**config.mk**
```make
export PLATFORM = asap7
export DESIGN_NAME = instr_loader
export DESIGN_NICKNAME = d
export VERILOG_FILES = /design/src/rtl/instr_loader.sv
export SDC_FILE = /design/constraint.sdc
export NUM_CORES = 1
export LEC_CHECK = 0
export BUFFER_PORTS_ARGS = -buffer_cell BUFx4_ASAP7_75t_R
export CAP_MARGIN = 20
export CORE_MARGIN = 2
export CORE_UTILIZATION = 40
export CORNER = BC
export DETAILED_ROUTE_END_ITERATION = 6
export PLACE_DENSITY_LB_ADDON = 0.3
export SYNTH_ARGS = -nofsm -noshare
export SYNTH_HDL_FRONTEND = slang
export SYNTH_SLANG_ARGS = --single-unit
export TNS_END_PERCENT = 10
```
**constraint.sdc**
```tcl
# times in ps, capacitances in fF
create_clock -name clk -period 250 [get_ports clk]
set_clock_uncertainty 10 [all_clocks]
set_input_delay 25 -clock clk [delete_from_list [all_inputs] [get_ports clk]]
set_output_delay 25 -clock clk [all_outputs]
set_load 2 [all_outputs]
```
**src/rtl/instr_loader.sv**
```systemverilog
// instr_loader
//   Fills the instruction memory from a framed byte stream and holds the
//   pipeline while doing so.
//   Frame: LEN_HI, LEN_LO (word count N), 4*N data bytes (words MSB first),
//   CHK = XOR of all data bytes.
// Ports
//   clk, rst            clock, asynchronous active-high reset
//   START               begin a load (honoured in IDLE / FIN_OK / FIN_ERR)
//   BYTE_VALID/DATA     byte source, transfers when BYTE_READY is also high
//   BYTE_READY          registered, high in every loading state
//   WR_EN/ADDRESS/DATA  one-cycle word write strobe with held address/data
//   CPU_HOLD            pipeline hold while loading
//   DONE / ERROR        sticky completion / failure status
module instr_loader #(
   parameter logic [31:0] BASE_ADDR = 32'h0000_0000,
   parameter int unsigned MAX_WORDS = 256,
   parameter int unsigned TIMEOUT   = 1000
) (
   input  logic        clk,
   input  logic        rst,
   input  logic        START,
   input  logic        BYTE_VALID,
   input  logic [7:0]  BYTE_DATA,
   output logic        BYTE_READY,
   output logic        WR_EN,
   output logic [31:0] WR_ADDRESS,
   output logic [31:0] WR_DATA,
   output logic        CPU_HOLD,
   output logic        DONE,
   output logic        ERROR
);

   localparam int unsigned TW = $clog2(TIMEOUT + 1);

   typedef enum logic [2:0] {
      S_IDLE, S_LEN_HI, S_LEN_LO, S_DATA, S_CHECK, S_FIN_OK, S_FIN_ERR
   } state_t;

   state_t        state_q, state_d;
   logic [15:0]   len_q, len_d;
   logic [15:0]   widx_q, widx_d;
   logic [1:0]    bidx_q, bidx_d;
   logic [23:0]   word_q, word_d;    // first three bytes of the word in flight
   logic [7:0]    acc_q, acc_d;
   logic [TW-1:0] tmo_q, tmo_d;
   logic          rdy_q, rdy_d;
   logic          wr_en_q, wr_en_d;
   logic [31:0]   wr_addr_q, wr_addr_d;
   logic [31:0]   wr_data_q, wr_data_d;
   logic          accept;
   logic [15:0]   n_len;

   function automatic logic loading(input state_t s);
      return (s == S_LEN_HI) || (s == S_LEN_LO) || (s == S_DATA) || (s == S_CHECK);
   endfunction

   always_ff @(posedge clk or posedge rst) begin
      if (rst) begin
         state_q   <= S_IDLE;
         len_q     <= '0;
         widx_q    <= '0;
         bidx_q    <= '0;
         word_q    <= '0;
         acc_q     <= '0;
         tmo_q     <= '0;
         rdy_q     <= 1'b0;
         wr_en_q   <= 1'b0;
         wr_addr_q <= BASE_ADDR;
         wr_data_q <= '0;
      end else begin
         state_q   <= state_d;
         len_q     <= len_d;
         widx_q    <= widx_d;
         bidx_q    <= bidx_d;
         word_q    <= word_d;
         acc_q     <= acc_d;
         tmo_q     <= tmo_d;
         rdy_q     <= rdy_d;
         wr_en_q   <= wr_en_d;
         wr_addr_q <= wr_addr_d;
         wr_data_q <= wr_data_d;
      end
   end

   always_comb begin
      state_d   = state_q;
      len_d     = len_q;
      widx_d    = widx_q;
      bidx_d    = bidx_q;
      word_d    = word_q;
      acc_d     = acc_q;
      tmo_d     = tmo_q;
      wr_en_d   = 1'b0;
      wr_addr_d = wr_addr_q;
      wr_data_d = wr_data_q;
      accept    = BYTE_VALID && rdy_q;
      n_len     = {len_q[15:8], BYTE_DATA};

      case (state_q)
         S_IDLE, S_FIN_OK, S_FIN_ERR: begin
            if (START) begin
               state_d = S_LEN_HI;
               widx_d  = '0;
               bidx_d  = '0;
               acc_d   = '0;
               tmo_d   = '0;
            end
         end
         S_LEN_HI: begin
            if (accept) begin
               len_d   = {BYTE_DATA, 8'h00};
               state_d = S_LEN_LO;
            end
         end
         S_LEN_LO: begin
            if (accept) begin
               len_d = n_len;
               if (n_len == 16'd0)                state_d = S_CHECK;
               else if (32'(n_len) > MAX_WORDS)   state_d = S_FIN_ERR;
               else                               state_d = S_DATA;
            end
         end
         S_DATA: begin
            if (accept) begin
               word_d = {word_q[15:0], BYTE_DATA};
               acc_d  = acc_q ^ BYTE_DATA;
               bidx_d = bidx_q + 2'd1;
               if (bidx_q == 2'd3) begin
                  // address wraps modulo 2^32 by construction
                  wr_en_d   = 1'b1;
                  wr_addr_d = BASE_ADDR + {14'b0, widx_q, 2'b00};
                  wr_data_d = {word_q, BYTE_DATA};
                  widx_d    = widx_q + 16'd1;
                  if (widx_q == len_q - 16'd1) state_d = S_CHECK;
               end
            end
         end
         S_CHECK: begin
            if (accept) state_d = (BYTE_DATA == acc_q) ? S_FIN_OK : S_FIN_ERR;
         end
         default: state_d = S_IDLE;
      endcase

      // Idle-cycle watchdog: a byte accepted on the expiring edge wins.
      if (loading(state_q)) begin
         if (accept) begin
            tmo_d = '0;
         end else if (tmo_q == TW'(TIMEOUT - 1)) begin
            state_d = S_FIN_ERR;
            tmo_d   = '0;
         end else begin
            tmo_d = tmo_q + 1'b1;
         end
      end

      rdy_d = loading(state_d);
   end

   assign BYTE_READY = rdy_q;
   assign WR_EN      = wr_en_q;
   assign WR_ADDRESS = wr_addr_q;
   assign WR_DATA    = wr_data_q;
   assign CPU_HOLD   = loading(state_q);
   assign DONE       = (state_q == S_FIN_OK);
   assign ERROR      = (state_q == S_FIN_ERR);

endmodule

```
After elaboration in Yosys (flattened, before gate mapping)
Index checks and enable logic that the tools add are counted.
Cells by class
  mux-type cells: 35
  $add $sub $neg: 4
  eq/ne operators: 19
  reductions and logical operators: 21
  bitwise operators: 2
  order comparisons: 1
Operators with widths (number)
  two-way mux 16 bit: 4
  one-hot mux 16 bit (2 select lines): 2
  two-way mux 10 bit: 5
  two-way mux 3 bit: 12
  two-way mux 8 bit: 3
  adder 16 x 1 -> 16 bit, second input constant: 1
  equality test 16 bit: 1
  > comparator 16 x 9 -> 1 bit, second input constant: 1
  logical NOT 16 bit: 1
  one-hot mux 8 bit (2 select lines): 1
  subtractor 16 x 1 -> 16 bit, second input constant: 1
  one-hot mux 3 bit (5 select lines): 1
  equality test 3 x 2 -> 1 bit, second input constant: 4
  equality test 3 bit, second input constant: 4
  AND reduction 3 bit: 4
  adder 10 x 1 -> 10 bit, second input constant: 1
  equality test 10 bit, second input constant: 1
  != test 2 bit, second input constant: 5
  equality test 8 bit: 1
  nonzero test 2 bit: 4
  bitwise XOR 8 bit: 1
  equality test 3 x 1 -> 1 bit, second input constant: 2
  logical OR 1 bit: 6
  two-way mux 2 bit: 3
  other kinds (10): 13
Word-level totals
  flip-flop bits (word level): 129
  word-level logic and storage cells: 94
  output and inout port bits: 69

Logic depth before layout (Yosys ltp)
Gate-level depths: netlist of run 1.
  depth after elaboration: 13
  depth in mapped cells: 10
  gate-level depth less buffers: 7

Worst setup path after synthesis of run 1
Ideal clock, no wire load.
  path type: flip-flop to flip-flop
  from: register state_q[2]
  to: register widx_q[15]
  buffers on the path: 3
  stages on the path, launching flop included: 11
  data required time: 225.4 ps
  path slack: -24.8 ps
  arrival time: 250.2 ps
  path through: DFFASRHQNx1 BUFx6f INVx4 OR5x1 BUFx3 OR3x1 BUFx3 AO211x2 OR5x1 XOR2x2 AND2x4
Between the ends
  word-level cells in the longest chain between the ends: 4
  elaborated cells on any way between the ends: 11
Ends and longest elaborated chain
  from (decl): line 39  | state_t state_q, state_d;
  from (signal assigned): line 71  | state_q <= state_d;
  equality test 3 bit / logical NOT 3 bit (equally long branches): line 99  | case (state_q)
  OR reduction 3 bit: line 99
  != test 2 bit (no source line) / nonzero test 2 bit (equally long branches)
  AND reduction 4 bit (no source line)
  to (signal assigned): line 73  | widx_q <= widx_d;
  to (decl): line 41  | logic [15:0] widx_q, widx_d;
Parallel ways exist; a longest one is shown, timed or not.
A chain may end at the register's enable or synchronous reset.

Worst setup path in the final report of run 1
  from: register len_q[3]
  to: register state_q[0]
Between the ends
  word-level cells in the longest chain between the ends: 9
Ends and longest elaborated chain
  from (decl): line 40  | logic [15:0] len_q, len_d;
  from (signal assigned): line 72  | len_q <= len_d;
  subtractor 16 x 1 -> 16 bit (*): line 134  | if (widx_q == len_q - 16'd1) state_d = S_CHECK;
  equality test 16 bit (*): line 134
  two-way mux 3 bit (*): line 134
  two-way mux 3 bit (*): line 128  | if (bidx_q == 2'd3) begin
  two-way mux 3 bit (*): line 124  | if (accept) begin
  one-hot mux 3 bit (5 select lines) (*): line 99
  two-way mux 3 bit: line 148  | end else if (tmo_q == TW'(TIMEOUT - 1)) begin
  two-way mux 3 bit: line 146  | if (accept) begin
  two-way mux 3 bit (*): line 145  | if (loading(state_q)) begin
  via state_d[0]: line 39
The timed path passes the listed nets; every way through them passes the cells marked *.

==> flow_metrics.tcl, run 1 <==
set metrics [dict create \
    status "finished with violations" \
    violations "setup timing" \
    insertion_delay_ps 62 \
    cp_common_cell "OR5x1" \
    dr_wl_m4_um 193 \
    synth.distinct_cells 36 \
    required_ps 297 \
    rows 57 \
    wl_um 1980 \
    finalSetupViolCount 1 \
    grt_pass1_vias 6200 \
    cts_tree "built" \
    cts_root_buf "BUFx4" \
    drive_gt1_share_pct 36.8 \
    syn_inst 678 \
    critical_path_class "flop to flop" \
    tightest_slew_ps 151 \
    maxSlewViolCount 0 \
    grt_remaining_overflow 0 \
    regToRegSetupSlack_ps -3 \
    grt_setup_unrepaired "yes" \
    htree_levels 4 \
    hp-class "input pin to asynchronous set/reset pin" \
    slew_headroom_pct 52.7 \
    cp_cell_sequence "BUFx3 > AND4x1 > XNOR2x2 > OR5x1 > OR5x1 > OR5x1 > AO21x1 > AND2x2" \
    grt_util_all_layers_pct 6.28 \
    dr_wl_m3_um 905 \
    yosysWarnings 1 \
    highest_layer "M5" \
    die_h_um 19.8 \
    yosys.area_share.simple_pct 19.5 \
    drtIter0Drc 219 \
    drtPass1Iterations 4 \
    min_period_ps 253 \
    ant_nets 0 \
    yosys.area_share.xor_xnor_pct 6.29 \
    area_delta_synth_final_pct 25.1 \
    vias 6800 \
    synth_compound_gate_area_share_pct 16.4 \
    ioPinCount 81 \
    ys_ff_latch 129 \
    syn_area_um2 99.5 \
    m2_length_um 834 \
    reg2reg_from "len_q[3]" \
    syn_area_per_cell_um2 0.147 \
    synth_area_leaders "DFFASRHQNx1 49%, OA21x2 7.0%, NAND2x1 5.8%" \
    hold_viol_final 0 \
    r2r-end "state_q[0]" \
    drv_cap 0 \
    clk_pin_slew_ps 11 \
    antenna_cells 0 \
    synth_top_area_share_pct 49.2 \
    core_um2 242 \
    grt_start_max_net_pins 52 \
    slowest_delay_ps 43 \
    start_kind "flop" \
    clock_sinks 129 \
    crit_fanout 4 \
    gp_congestion 0.548 \
    portBuffers 64 \
    crit_path_top_delay_cell "DFFASRHQNx1" \
    cp-end-kind "flop" \
    fmax_ghz 3.96 \
    fin_crit_sh_pct 101 \
    ys_seq_area_share_pct 49.2 \
    leakage_nw 67.0 \
    final_area_um2 124 \
    nNetsFinal 948 \
    async_reset_ff_share_pct 100 \
    vdd.ir_drop.worst_uv 9000 \
    power_mw 3.58 \
    rr_worst_depth 8 \
    setup_ws_ps -2.63 \
    die-area_um2 391 \
    pwr_density_cell_nw_per_um2 28700 \
    place_area_um2 117 \
    drc_errors 0 \
    fp.dieW_um 19.8 \
    cts_buffers 17 \
    synth_comb_area_leader "simple AND/OR/NAND/NOR gates" \
    crit_arrival_ps 300 \
    synth_ff_type "DFFASRHQNx1" \
    cts.path.max_buffers 2 \
    wl_per_cell_um 1.86 \
    yosysTopAreaCell "DFFASRHQNx1" \
    start_util_pct 41.1 \
    synth_fa_ha_area_share_pct 0.132 \
    vias_per_cell 6.40 \
    grt_pass1_wl_um 3180 \
    hpwl_um 1440 \
]
## synth_stat cells (2+ instances only)
master / n
BUFx3: 3
OR2x2: 19
BUFx2: 56
OAI21x1: 14
OR5x1: 7
XOR2x2: 16
OR4x1: 10
AND3x1: 47
OR3x1: 15
NOR3x1: 2
OAI22x1: 8
NOR2x1: 7
OA211x2: 3
AO32x1: 10
AO21x1: 20
AOI21x1: 19
AND2x2: 21
AND5x1: 6
NAND2x1: 66
AOI211x1: 2
DFFASRHQNx1: 129
INVx1: 85
XNOR2x2: 23
OA21x2: 68
AND4x1: 11
## layout make-up
| cell class | instances | area [µm²] |
|---|---|---|
| clock buffers | 22 | 4.36 |
| clock inverters | 10 | 0.875 |
| fillers | 1296 | 117 |
| inverters | 87 | 3.89 |
| multi-input cells | 400 | 42.2 |
| flip-flops and latches | 129 | 48.9 |
| well taps | 114 | 3.32 |
| tie cells | 145 | 6.34 |
| repair buffers | 156 | 14.5 |
## routing by layer
layer  track usage [%]  up-vias
M4                2.13       62
M2                15.6     3761
M5                1.46        0
M3                11.7      378
M7                   0        -
M1                   -     2599
M6                   0        0
## how the worst max path moves through the flow
| stage | startpoint | cells past startpoint | endpoint |
|---|---|---|---|
| finish | len_q[3] | 8 | state_q[0] |
| floorplan | state_q[2] | 10 | widx_q[15] |
| global route | len_q[3] | 8 | state_q[0] |
| CTS | len_q[3] | 8 | state_q[0] |
| detailed placement | BYTE_VALID | 7 | acc_q[4] |
| global placement | BYTE_VALID | 7 | acc_q[7] |
## what timing repair did
item,in CTS,in global routing
endpoints found under the setup margin,11,8
resized for setup,2,1
pin swaps,1,7
setup buffers,0,3
cloned,0,0
endpoints found under the hold margin,67,0
hold buffers,29,0
## report_power, final
group	total [mW]	switching [mW]	internal, mW
clock	0.853	0.344	0.508
sequential	1.12	0.171	0.945
combinational	1.61	0.729	0.879
total	3.58	1.24	2.33
## worst max-delay path: cells and delay by family, from the launching register on
family | cells | cell delay, ps
buffers and inverters | 1 | 18
AND/OR/NAND/NOR | 5 | 132
AO/OA/AOI/OAI | 1 | 19
XOR/XNOR | 1 | 25
flip-flops | 1 | 43
## stage by stage
step / setup TNS [ps] / utilization (%) / instances / setup WS (ps) / hold slack [ps]
2_1_floorplan: -78.2 / - / 821 / -24.8 / 27.8
3_3_place_gp: -32.5 / 48.3 / 999 / -3.69 / 29.3
3_5_place_dp: -36.6 / 48.3 / 999 / -4.00 / 29.8
4_1_cts: -5.25 / 51.3 / 1060 / -3.10 / 3.26
5_1_grt: -10.0 / 51.4 / 1063 / -9.31 / 1.09
6_report: -2.63 / 51.4 / 1063 / -2.63 / 2.76
## cell families after synthesis
family / after synthesis
DFF: 129
other: 2
AOI/OAI and AO/OA: 148
adders and majority gates: 1
buffers and inverters: 147
and+or+nand+nor: 212
xor gates and xnor gates: 39
## layout by cell type, fill, tap and decap left out, types with 5 or more instances in the layout
master | synthesis | routed
BUFx2 | 56 | 29
OR3x1 | 15 | 14
XNOR2x2 | 23 | 23
OA21x2 | 68 | 68
AND4x1 | 11 | 11
INVx1 | 85 | 84
AND2x2 | 21 | 21
AO32x1 | 10 | 10
OR2x2 | 19 | 19
DFFASRHQNx1 | 129 | 129
AND3x1 | 47 | 47
BUFx3 | 3 | 57
XOR2x2 | 16 | 16
BUFx4 | 0 | 65
BUFx10 | 0 | 16
AO21x1 | 20 | 19
AOI21x1 | 19 | 19
TIELOx1 | 1 | 16
OR4x1 | 10 | 10
OAI21x1 | 14 | 14
BUFx6f | 1 | 6
INVx3 | 0 | 5
OAI22x1 | 8 | 8
NAND2x1 | 66 | 65
TIEHIx1 | 1 | 129
OR5x1 | 7 | 6
NOR2x1 | 7 | 7
AND5x1 | 6 | 6
## registers in the layout, summed over array words and instances (netlist names)
name and cells:
BYTE_READY 1, WR_ADDRESS 16, WR_DATA 32, WR_EN 1, acc_q 8, bidx_q 2
len_q 16, state_q 3, tmo_q 10, widx_q 16, word_q 24
No activity file was read; power rests on OpenSTA's default activity.
==> run 2: changes to the inputs <==
--- a/config.mk
+++ b/config.mk
@@ -12,6 +12,7 @@
 export CORNER = BC
 export DETAILED_ROUTE_END_ITERATION = 6
 export PLACE_DENSITY_LB_ADDON = 0.3
+export RECOVER_POWER = 50
 export SYNTH_ARGS = -nofsm -noshare
 export SYNTH_HDL_FRONTEND = slang
 export SYNTH_SLANG_ARGS = --single-unit
==> flow_metrics.tcl, run 2 (synthesis results as in run 1) <==
set metrics [dict create \
    die-area_um2 391 \
    cp_common_cell "OR5x1" \
    grt_util_all_layers_pct 6.28 \
    hp-class "input pin to flop" \
    start_util_pct 41.1 \
    cp-end-kind "flop" \
    reg2reg_from "len_q[3]" \
    area_delta_synth_final_pct 24.9 \
    clk_pin_slew_ps 12 \
    place_area_um2 117 \
    final_cell_mix "129 x DFFASRHQNx1, 129 x TIEHIx1, 85 x INVx1, 68 x OA21x2" \
    grt_setup_unrepaired "yes" \
    die_h_um 19.8 \
    slowest_delay_ps 43 \
    status "finished with violations" \
    htree_levels 4 \
    hpwl_um 1440 \
    vdd.ir_drop.worst_uv 9000 \
    tns_ps -2.63 \
    cts_root_buf "BUFx4" \
    hp-start "BYTE_DATA[3]" \
    cp_cell_sequence "BUFx3 > AND4x1 > XNOR2x2 > OR5x1 > OR5x1 > OR5x1 > AO21x1 > AND2x2" \
    crit_path_top_delay_cell "DFFASRHQNx1" \
    ioPinCount 81 \
    slew_headroom_pct 52.7 \
    finalSetupViolCount 1 \
    grt_remaining_overflow 0 \
    grt_pass1_vias 6200 \
    grt_pass1_wl_um 3180 \
    crit_arrival_ps 300 \
    wl_per_cell_um 1.86 \
    antenna_cells 0 \
    cp-startpoint "len_q[3]" \
    pwr-share-comb_pct 44.9 \
    crit_fanout 4 \
    start_kind "flop" \
    pwr-share-clk_pct 23.8 \
    p_seq_share_pct 31.2 \
    pwr_density_cell_nw_per_um2 28800 \
    fin_crit_sh_pct 101 \
    drtPass1Iterations 4 \
    critical_path_class "flop to flop" \
    drc_errors 0 \
    drv_cap 0 \
    drive_gt1_share_pct 36.7 \
    power.internal_mw 2.33 \
    final_area_um2 124 \
    ant_nets 0 \
    rows 57 \
    drtIter0Drc 219 \
    cts_tree "built" \
    tightest_slew_ps 151 \
    fp.dieW_um 19.8 \
    vias 6802 \
    vias_per_cell 6.40 \
    cts_buffers 17 \
    gp_congestion 0.548 \
    wl_um 1980 \
    grt_start_max_net_pins 52 \
    crit_buf_inv 1 \
    leakage_nw 66.7 \
    min_period_ps 253 \
    required_ps 297 \
    setup_ws_ps -2.63 \
    hold_viol_final 0 \
    clock_sinks 129 \
    switchingPower_mw 1.24 \
    holdWs_ps 9.92 \
    nNetsFinal 948 \
    path_delay_family "simple AND/OR/NAND/NOR gates" \
    insertion_delay_ps 62 \
    violations "setup timing" \
    cts.path.max_buffers 2 \
    core_um2 242 \
    fmax_ghz 3.96 \
    portBuffers 64 \
    maxSlewViolCount 0 \
    largest_reg_flops 32 \
    sw_frac_of_total_pct 34.8 \
]
[run 2: changes by cell type in the layout (fill, tap and decap cells not counted)]
cell / change
INVx3: -1
BUFx6f: -2
INVx1: +1
BUFx3: -1
BUFx2: +3
[run 2: worst reg2reg max path, stage by stage (launching register included)]
cell	delay, ps
DFFASRHQNx1	43
BUFx3	18
AND4x1	24
XNOR2x2	25
OR5x1	32
OR5x1	27
OR5x1	36
AO21x1	20
AND2x2	14
[run 2: final cells by class]
type / count / area [µm²]
clock buffers: 22 / 4.36
clock inverters: 10 / 0.875
fillers: 1297 / 118
inverters: 87 / 3.86
multi-input cells: 400 / 42.2
flip-flops and latches: 129 / 48.9
well taps: 114 / 3.32
tie cells: 145 / 6.34
repair buffers: 156 / 14.3
[run 2: repair_timing]
action / 4_1_cts / 5_1_grt
pin swaps: 1 / 7
hold endpoints to repair: 67 / 0
setup endpoints to repair: 11 / 8
gates resized for setup: 2 / 1
hold buffers: 29 / 0
setup buffers: 0 / 3
[run 2: path summary, 6_finish.rpt]
check / endpoint / slack (ps) / cells after the start
hold / removal: WR_DATA[3] / 10 / 5
min in group asynchronous: WR_DATA[7] / 20 / 5
max in group asynchronous: BYTE_READY / 159 / 5
setup reg to reg: state_q[0] / -3 / 8
setup / recovery: state_q[0] / -3 / 8
hold reg to reg: WR_ADDRESS[2] / 30 / 1
[run 2: power by group through the flow]
stage               Clock (mW)  Combinational, mW  Sequential, mW
global route             0.886               1.68            1.13
detailed placement           0               1.58            1.13
CTS                      0.859               1.60            1.12
global placement             0               1.57            1.13
floorplan                    0               1.25            1.13
finish                   0.853               1.61            1.12
[run 2: metrics by stage]
step | setup WS [ps] | utilization (%) | power [mW] | instances
6_report | -2.63 | 51.4 | 3.58 | 1063
5_1_grt | -9.31 | 51.4 | 3.70 | 1063
4_1_cts | -3.10 | 51.3 | 3.57 | 1060
3_5_place_dp | -4.00 | 48.3 | 2.71 | 999
3_3_place_gp | -3.69 | 48.3 | 2.70 | 999
2_1_floorplan | -24.8 | - | 2.38 | 821
[run 2: routing by layer]
layer	up-vias	global-route usage, %	wire length, µm
M7	-	0	0
M2	3762	15.6	834
M1	2599	-	-
M5	0	1.46	45
M6	0	0	0
M3	379	11.7	905
M4	62	2.13	194
